### src/rtl/addsub_rr_arbiter_pkg.sv
// rtl/addsub_rr_arbiter_pkg.sv - shared constants for the round-robin add/subtract arbiter
// Purpose: default datapath width, op encoding and overflow counter sizing.
package addsub_rr_arbiter_pkg;

   localparam int ADDSUB_WIDTH = 8;

   localparam logic OP_ADD = 1'b0;
   localparam logic OP_SUB = 1'b1;

   localparam int                   OVF_CNT_W   = 8;
   localparam logic [OVF_CNT_W-1:0] OVF_CNT_MAX = '1;

endpackage

### src/rtl/addsub_core.sv
// rtl/addsub_core.sv - combinational signed add/subtract with overflow detect
// Ports: a, b (operands), op (OP_ADD/OP_SUB) -> sum (mod 2^WIDTH), overflow (signed).
module addsub_core
   import addsub_rr_arbiter_pkg::*;
#(
   parameter int WIDTH = ADDSUB_WIDTH
) (
   input  logic [WIDTH-1:0] a,
   input  logic [WIDTH-1:0] b,
   input  logic             op,
   output logic [WIDTH-1:0] sum,
   output logic             overflow
);

   logic [WIDTH-1:0] b_eff;
   logic [WIDTH-1:0] cin_vec;

   // Subtraction is a + ~b + 1; the carry-out is dropped by the truncating add.
   assign b_eff   = (op == OP_SUB) ? ~b : b;
   assign cin_vec = {{(WIDTH-1){1'b0}}, (op == OP_SUB)};
   assign sum     = a + b_eff + cin_vec;

   // Overflow: both effective operands share a sign that the result does not.
   assign overflow = (a[WIDTH-1] == b_eff[WIDTH-1]) && (sum[WIDTH-1] != a[WIDTH-1]);

endmodule

### src/rtl/addsub_rr_arbiter.sv
// rtl/addsub_rr_arbiter.sv - two-requester round-robin front end for a shared add/sub core
// Ports: clk, rst_n (async active-low); reqN_valid/ready/a/b/op per requester;
//        rsp_valid/ready/sum/overflow/id single-entry result buffer;
//        ovf_count0/1 saturating per-requester overflow counters.
module addsub_rr_arbiter
   import addsub_rr_arbiter_pkg::*;
#(
   parameter int WIDTH = ADDSUB_WIDTH
) (
   input  logic                 clk,
   input  logic                 rst_n,
   input  logic                 req0_valid,
   output logic                 req0_ready,
   input  logic [WIDTH-1:0]     req0_a,
   input  logic [WIDTH-1:0]     req0_b,
   input  logic                 req0_op,
   input  logic                 req1_valid,
   output logic                 req1_ready,
   input  logic [WIDTH-1:0]     req1_a,
   input  logic [WIDTH-1:0]     req1_b,
   input  logic                 req1_op,
   output logic                 rsp_valid,
   input  logic                 rsp_ready,
   output logic [WIDTH-1:0]     rsp_sum,
   output logic                 rsp_overflow,
   output logic                 rsp_id,
   output logic [OVF_CNT_W-1:0] ovf_count0,
   output logic [OVF_CNT_W-1:0] ovf_count1
);

   logic             prio;
   logic             can_accept;
   logic             winner;
   logic             grant;
   logic [WIDTH-1:0] sel_a;
   logic [WIDTH-1:0] sel_b;
   logic             sel_op;
   logic [WIDTH-1:0] core_sum;
   logic             core_ovf;

   assign can_accept = !rsp_valid || rsp_ready;

   // Contention goes to prio; otherwise whichever side is valid (idle defaults to 0,
   // harmless because grant is gated by any-valid).
   assign winner = (req0_valid && req1_valid) ? prio : req1_valid;
   assign grant  = can_accept && (req0_valid || req1_valid);

   assign req0_ready = grant && !winner;
   assign req1_ready = grant &&  winner;

   assign sel_a  = winner ? req1_a  : req0_a;
   assign sel_b  = winner ? req1_b  : req0_b;
   assign sel_op = winner ? req1_op : req0_op;

   addsub_core #(.WIDTH(WIDTH)) u_core (
      .a        (sel_a),
      .b        (sel_b),
      .op       (sel_op),
      .sum      (core_sum),
      .overflow (core_ovf)
   );

   always_ff @(posedge clk or negedge rst_n) begin
      if (!rst_n) begin
         prio         <= 1'b0;
         rsp_valid    <= 1'b0;
         rsp_sum      <= '0;
         rsp_overflow <= 1'b0;
         rsp_id       <= 1'b0;
      end else if (grant) begin
         prio         <= ~winner;
         rsp_valid    <= 1'b1;
         rsp_sum      <= core_sum;
         rsp_overflow <= core_ovf;
         rsp_id       <= winner;
      end else if (rsp_ready) begin
         // Drain without reload: payload is left stale on purpose.
         rsp_valid    <= 1'b0;
      end
   end

   always_ff @(posedge clk or negedge rst_n) begin
      if (!rst_n) begin
         ovf_count0 <= '0;
         ovf_count1 <= '0;
      end else if (grant && core_ovf) begin
         if (!winner && ovf_count0 != OVF_CNT_MAX) ovf_count0 <= ovf_count0 + 1'b1;
         if ( winner && ovf_count1 != OVF_CNT_MAX) ovf_count1 <= ovf_count1 + 1'b1;
      end
   end

endmodule
### config.mk
export PLATFORM = ihp-sg13g2
export DESIGN_NAME = addsub_rr_arbiter
export DESIGN_NICKNAME = d
export VERILOG_FILES = /design/src/rtl/addsub_rr_arbiter_pkg.sv /design/src/rtl/addsub_core.sv /design/src/rtl/addsub_rr_arbiter.sv
export SDC_FILE = /design/constraint.sdc
export NUM_CORES = 1
export LEC_CHECK = 0
export BUFFER_PORTS_ARGS = -buffer_cell sg13g2_buf_2
export CORE_MARGIN = 18
export CORE_UTILIZATION = 55
export CTS_BUF_LIST = sg13g2_buf_4 sg13g2_buf_8
export DETAILED_ROUTE_END_ITERATION = 8
export PLACE_DENSITY = 0.89
export SLEW_MARGIN = 0
export SYNTH_ARGS = -nofsm -noshare
export SYNTH_HDL_FRONTEND = slang
export SYNTH_HIERARCHICAL = 1
export SYNTH_SLANG_ARGS = --single-unit
### constraint.sdc
create_clock -name clk -period 3.51 [get_ports clk]
set_clock_uncertainty 0.05 [all_clocks]
set_input_delay 0.702 -clock clk [delete_from_list [all_inputs] [get_ports clk]]
set_output_delay 0.702 -clock clk [all_outputs]
set_load 0.02 [all_outputs]
==> results.rst, run 1 <==
.. list-table::
   :header-rows: 1

   * - Metric
     - Value
   * - Row count
     - 22
   * - Cell accounting for the most synthesized area
     - dfrbpq_1
   * - Transition time at the pin with the least slew margin
     - roughly 0.32 ns
   * - Critical-path cell list
     - buf_2 -> nand2b_2 -> nand2_1 -> buf_1 -> mux2_1 -> buf_1 -> nor3_1 -> o21ai_1 -> mux2_1 -> nand2b_1 -> o21ai_1 -> mux2_1 -> nand4_1 -> buf_1 -> nor3_1 -> xor2_1
   * - Max rail drop VDD
     - between 0.0015 and 0.002 V
   * - Mux contribution to synthesized area
     - between 10% and 20%
   * - Starting Density
     - 56.31%
   * - Post-route clock period utilization
     - between 80% and 90%
   * - Maximum number of pins on one net before global-route repair
     - 9
   * - GR Layer Usage Metal4
     - 0%
   * - Number of stages on the worst hold path
     - 1
   * - Required time worst endpoint
     - ~3.5 ns
   * - Antenna violations before repair
     - 0
   * - Dominant cells by area after synthesis
     - dfrbpq_1 (35%), mux2_1 (18%), xnor2_1 (4.8%)
   * - Wire length of the first global-routing pass
     - ~12000 um
   * - Top-level port count
     - between 60 and 70
   * - Drt first-iter violations
     - 110
   * - All-layer global routing usage
     - about 7.4%
   * - Setup TNS
     - 0 ns
   * - H-Tree Depth
     - 2
   * - Antenna Diode Count
     - 0
   * - Buffers on Ports
     - 67
   * - Buffer levels on the longest clock path
     - 2
   * - Most congested layer reported by global routing
     - Metal2
   * - Share of cells above drive strength 1
     - 25.30%
   * - Fraction of synthesized cell area taken by the top area cell type
     - 34.87%
   * - Syn. warnings
     - 4
   * - Delay of the slowest cell on the worst path
     - roughly 0.31 ns
   * - Post-CTS setup buffers
     - 0
   * - Clock Tree Root
     - buf_4
   * - Routed vias/inst
     - about 6
   * - Clock buffers created by TritonCTS
     - 5
   * - Clock edge transition at the registers on the reported setup and hold paths
     - about 0.04 ns
   * - Setup repair after global routing missed its margin
     - false
   * - CP max-delay cell
     - nand4_1
   * - Tmin final
     - 3.120 ns
   * - Classification of the worst-slack hold path
     - reg2reg
   * - Parity-gate share of the synthesized area counting xor and xnor cells
     - under 10%
   * - Most frequent cells in the layout
     - buf_2 (67), mux2_1 (38), dfrbpq_1 (28)
   * - Number of synthesized register bits
     - 28
   * - Area growth from synthesis to layout
     - 17.11%
   * - TritonCTS Sinks
     - 28
   * - Data arrival time of the critical path
     - between 3 and 4 ns
   * - Synth Instances
     - 250
   * - Number of buffer and inverter instances along the worst setup path
     - 4
   * - Via count
     - slightly below 2000
   * - Pins over their fanout limit
     - 0
   * - F_max
     - ~320 MHz
   * - Length in cells of the worst reg-to-reg path
     - 15
   * - Main combinational cell family by area after synthesis
     - simple AND/OR/NAND/NOR gates
   * - Final-stage net count
     - ~370
   * - Sum of routed wire length over all layers
     - just under 8000 um
   * - Clk Latency, worst-skew pair
     - ~0.19 ns
   * - Horizontal extent of the die
     - roughly 120 um
   * - Number of unique standard cell types used by synthesis
     - 34
   * - Post-CTS sizing
     - 0
   * - Util after Layout
     - about two thirds
   * - Critical path's top delay family
     - simple AND/OR/NAND/NOR gates
   * - CTS tree
     - done
   * - Post-synthesis cell area
     - about 3900 sq um
   * - Standard cell core area
     - between 6000 and 7000 sq um
   * - Commonest non-fill, non-tap cell in the layout
     - buf_2
   * - Tap Cells
     - 0
   * - # Max-Cap Violations
     - 0
   * - Fraction of the yosys area taken by sequential cells
     - around a third
   * - Sort of element at the end of the critical path
     - flop
   * - Post-synthesis simple-gate area fraction
     - roughly a quarter
   * - Post-CTS Hold Fix Bufs
     - 0
   * - Remaining DRCs
     - 0
   * - Die height
     - around 120 um
   * - Mean instance size in the synthesized netlist
     - about 16 sq um
   * - Area fraction in compound gates after synthesis
     - between 10% and 20%
   * - Total iterations of the first detailed-routing run
     - 4
   * - Syn_nets
     - about 290
   * - Power density over cell area
     - between 200 and 250 nW/um^2
   * - Number of slew-limit violations in the final report
     - 0
   * - Final number of setup-violating endpoints
     - 0
   * - Category of the critical setup timing path
     - in2reg
   * - Post-detail-place hpwl
     - between 6000 and 7000 um
   * - Standby leakage power
     - between 150 and 200 nW
   * - Metal3 capacity usage during global routing
     - a little over a tenth
   * - Metal2 track utilization from global routing
     - 20.07%
   * - Weighted congestion at the end of routability-driven global placement
     - roughly 0.53
   * - Outcome
     - finished clean
   * - Total overflow reported by the global router
     - 0
   * - Max_slew headroom
     - a little under 90%
   * - Crit-path max FO
     - 8
   * - Crit path depth
     - 16
   * - Die footprint
     - between 10000 and 15000 sq um
   * - Antenna-violating nets left
     - 0
   * - Wire length per cell
     - around 24 um
   * - Startpoint type of the worst setup path
     - input port
   * - Vias in the first global route
     - 1935
   * - Final Hold Violating Endpoints
     - 0
sequential cells by signal, indices dropped and copies added, names as in the netlist:
| name | cells |
|---|---|
| ovf_count0 | 8 |
| ovf_count1 | 8 |
| rsp_sum | 8 |
| prio | 1 |
| rsp_id | 1 |
| rsp_overflow | 1 |
| rsp_valid | 1 |
routing by layer:
layer | vias up | routed length (um)
Metal3 | 42 | 3214
Metal5 | - | 0
Metal4 | 0 | 162
Metal1 | 1054 | -
Metal2 | 868 | 4361
metrics by stage:
stage / instances / power (mW) / instance area [sq um] / hold WS [ns] / setup slack [ns]
6_report: 328 / 1.136 / 4607 / 0.2557 / 0.3901
4_1_cts: 328 / 1.142 / 4607 / 0.2586 / 0.4075
3_5_place_dp: 323 / 1.032 / 4534 / 0.2467 / 0.2135
3_3_place_gp: 323 / 1.016 / 4534 / 0.2342 / 0.3116
5_1_grt: 328 / 1.198 / 4607 / 0.2807 / 0.1532
2_1_floorplan: 250 / 0.8887 / 3934 / 0.2279 / 0.7801
cells by family (layout without fill, tap and decap cells):
| kind of cell | after synthesis | count (layout) |
|---|---|---|
| multiplexers | 38 | 38 |
| AO/OA/AOI/OAI | 44 | 44 |
| flip-flops | 28 | 28 |
| AND/OR/NAND/NOR | 95 | 95 |
| XOR/XNOR | 21 | 21 |
| buffers and inverters | 24 | 102 |
cells in the mapped netlist, drive strengths merged:
cell    count
mux2       38
nor4        5
nand2b     11
nand4       4
nor2       13
xnor2      13
and2        6
or4         1
nor3       11
a21o        7
and3        2
nand3b      2
xor2        8
nand2      18
and4        1
nor2b       7
inv        14
dfrbpq     28
or2         5
a221oi      4
or3         1
nand3       8
a21oi      13
o21ai      19
buf        10
a22oi       1
worst reg2reg max path: stages (launching register included):
cell and delay [ns]:
dfrbpq_1 0.20, nand2b_2 0.10, nand2_1 0.24, buf_1 0.21, mux2_1 0.26, buf_1 0.14, nor3_1 0.06, o21ai_1 0.12
mux2_1 0.14, nand2b_1 0.06, o21ai_1 0.15, mux2_1 0.18, nand4_1 0.31, buf_1 0.17, nor3_1 0.15, xor2_1 0.13
layout make-up:
cell class | instances | area, sq um
sequential | 28 | 1372
inverter | 14 | 76.20
clock buffer | 5 | 72.58
timing repair buffer | 83 | 723.9
fill | 358 | 2379
multi-input combinational | 198 | 2362
report_power, final:
group / total [mW] / switching, mW / internal [mW]
combinational: 0.408 / 0.214 / 0.193
sequential: 0.616 / 0.0536 / 0.562
clock: 0.113 / 0.0601 / 0.0526
final timing paths:
| kind | startpoint | to | slack, ns |
|---|---|---|---|
| setup / recovery | req0_valid | ovf_count1[1]$_DFFE_PN0P_ | 0.39 |
| hold / removal | ovf_count1[1]$_DFFE_PN0P_ | ovf_count1[1]$_DFFE_PN0P_ | 0.26 |
| setup reg to reg | prio$_DFFE_PN0P_ | ovf_count1[1]$_DFFE_PN0P_ | 0.73 |
| hold reg to reg | ovf_count1[1]$_DFFE_PN0P_ | ovf_count1[1]$_DFFE_PN0P_ | 0.26 |
| max in group asynchronous | rst_n | ovf_count1[5]$_DFFE_PN0P_ | 2.06 |
| min in group asynchronous | rst_n | ovf_count0[2]$_DFFE_PN0P_ | 0.63 |
Note: power is estimated with default switching activity, not from simulation.
==> run 2, diff against run 1 <==
==> constraint.sdc (replaced) <==
create_clock -name clk -period 3.7 [get_ports clk]
set_clock_uncertainty 0.05 [all_clocks]
set_input_delay 0.74 -clock clk [delete_from_list [all_inputs] [get_ports clk]]
set_output_delay 0.74 -clock clk [all_outputs]
set_load 0.02 [all_outputs]
==> run 2 against run 1 <==
- register-to-register slack gained 0.11 ns
- cell count is 0.30% lower
- critical path depth is 2 lower
- non-clock buffer count fell by 1
- critical path type unchanged
- clock power fell by 5%
- combinational power is 6.4% lower
- die area did not move
==> results.rst, run 2 (synthesis results as in run 1) <==
.. list-table::
   :header-rows: 1

   * - Metric
     - Value
   * - Outcome
     - finished clean
   * - # Max-Cap Violations
     - 0
   * - Standard cell core area
     - between 6000 and 7000 sq um
   * - Filler cell count in the final layout
     - around 350
   * - Largest registers ranked by flip-flop count
     - ovf_count0 (8), ovf_count1 (8), rsp_sum (8)
   * - DRT Metal2 WL
     - 3892 um
   * - Final number of setup-violating endpoints
     - 0
   * - Post-route clock period utilization
     - 87.13%
   * - Antenna-violating nets left
     - 0
   * - Metal3 routed wirelength
     - roughly 3200 um
   * - TritonCTS Sinks
     - 28
   * - Required time worst endpoint
     - 3.73 ns
   * - Wire length of the first global-routing pass
     - 11380 um
   * - Maximum number of pins on one net before global-route repair
     - 9
   * - Share of cells above drive strength 1
     - 25.38%
   * - Post-CTS sizing
     - 0
   * - Number of placed instances with taps included
     - approximately 320
   * - Antenna Diode Count
     - 0
   * - Transition time at the pin with the least slew margin
     - about 0.44 ns
   * - All-layer global routing usage
     - ~6.9%
   * - Wire length on Metal4
     - around 59 um
   * - Setup repair after global routing missed its margin
     - false
   * - Buffers on Ports
     - between 60 and 70
   * - Clock edge transition at the registers on the reported setup and hold paths
     - 0.05 ns
   * - Category of the critical setup timing path
     - in2reg
   * - Die footprint
     - 14540 sq um
   * - Final-stage net count
     - about 370
   * - Startpoint type of the worst setup path
     - input port
   * - Total overflow reported by the global router
     - 0
   * - Drt first-iter violations
     - 129
   * - Top-level port count
     - just under 70
   * - Commonest non-fill, non-tap cell in the layout
     - buf_2
   * - Crit-path max FO
     - 8
   * - Clock Tree Root
     - buf_4
   * - Starting Density
     - a little under three fifths
   * - Data arrival time of the critical path
     - 3.25 ns
   * - Die height
     - around 120 um
   * - Placed cell area
     - 4527 sq um
   * - Classification of the worst-slack hold path
     - reg2reg
   * - Number of slew-limit violations in the final report
     - 0
   * - F_max
     - between 300 and 400 MHz
   * - Setup TNS
     - 0 ns
   * - Util after Layout
     - between 60% and 70%
   * - Cell area after layout
     - 4600 sq um
   * - Standby leakage power
     - about 180 nW
   * - Final Hold Violating Endpoints
     - 0
   * - Antenna violations before repair
     - 0
   * - Row count
     - 22
   * - Power density over cell area
     - approximately 230 nW/um^2
   * - Post-detail-place hpwl
     - approximately 5900 um
   * - Buffer levels on the longest clock path
     - 2
   * - Most frequent cells in the layout
     - buf_2 (67), mux2_1 (38), dfrbpq_1 (28)
   * - Horizontal extent of the die
     - between 100 and 150 um
   * - Sum of routed wire length over all layers
     - a little over 7000 um
   * - Area growth from synthesis to layout
     - 16.93%
   * - CTS tree
     - done
   * - Post-CTS Hold Fix Bufs
     - 0
   * - Pins over their fanout limit
     - 0
   * - Weighted congestion at the end of routability-driven global placement
     - 0.5263
   * - Post-CTS setup buffers
     - 0
   * - Non-filler instance count after layout
     - roughly 330
   * - Remaining DRCs
     - 0
   * - Max rail drop VDD
     - 0.0008924 V
   * - Total iterations of the first detailed-routing run
     - 4
   * - Routed vias/inst
     - roughly 5.9
   * - Clock buffers created by TritonCTS
     - 5
   * - Tap Cells
     - 0
   * - Area used by sequential logic in the layout
     - between 1000 and 1500 sq um
   * - Sort of element at the end of the critical path
     - flop
   * - Via count
     - 1943
   * - Max_slew headroom
     - just over 80%
   * - Combined area of the multi-input logic cells
     - about 2400 sq um
   * - Wire length per cell
     - between 20 and 25 um
   * - Tmin final
     - ~3.2 ns
   * - Clk Latency, worst-skew pair
     - ~0.20 ns
   * - Vias in the first global route
     - 1926
   * - H-Tree Depth
     - 2
[run 2: changes by cell type in the layout (fill, tap and decap cells not counted), sizes merged]
cell / previous run / this run
buf: 88 / 87
[run 2: worst max-delay path, cell delays in order]
cell and delay (ns):
buf_2 0.07, nand2b_2 0.06, nand2_1 0.16, buf_1 0.23
mux2_1 0.27, a21o_1 0.14, a221oi_1 0.21, nor3_2 0.11
nor3_2 0.11, o21ai_1 0.12, mux2_1 0.20, nand4_1 0.39
nor4_2 0.23, mux2_1 0.21
[run 2: area by class of cell]
class	count	share of cell area (%)
sequential	28	29.82
clock buffer	5	1.578
timing repair buffer	82	15.58
multi-input combinational	198	51.36
inverter	14	1.657
[run 2: routing by layer]
layer,vias up,share of wire [%],global-route usage (%)
Metal5,-,0.11,0
Metal1,1049,-,-
Metal2,868,54,17.68
Metal3,24,45,10.64
Metal4,2,0.82,0
[run 2: path summary, 6_finish.rpt]
check / depth (start not counted) / slack [ns] / to / from
max: 14 / 0.48 / ovf_count1[6]$_DFFE_PN0P_ / req0_valid
min: 2 / 0.25 / rsp_id$_DFFE_PN0P_ / rsp_id$_DFFE_PN0P_
max reg2reg: 13 / 0.84 / ovf_count1[6]$_DFFE_PN0P_ / prio$_DFFE_PN0P_
min reg2reg: 2 / 0.25 / rsp_id$_DFFE_PN0P_ / rsp_id$_DFFE_PN0P_
max in group asynchronous: 3 / 2.41 / ovf_count1[7]$_DFFE_PN0P_ / rst_n
min in group asynchronous: 1 / 0.67 / ovf_count0[2]$_DFFE_PN0P_ / rst_n
[run 2: per-stage QoR]
step / worst slack, ns / total power, mW / hold WS [ns]
after floorplan: 0.9321 / 0.8431 / 0.2279
final: 0.4763 / 1.071 / 0.2516
after detailed placement: 0.2885 / 0.9715 / 0.2371
after global routing: 0.2313 / 1.130 / 0.2704
after global placement: 0.4044 / 0.9630 / 0.2312
after CTS: 0.4932 / 1.076 / 0.2513
[run 2: report_power, final]
group | total (mW) | internal, mW | switching, mW
registers | 0.582 | 0.534 | 0.0486
clock network | 0.107 | 0.0499 | 0.0572
logic | 0.382 | 0.183 | 0.199
total | 1.07 | 0.766 | 0.304
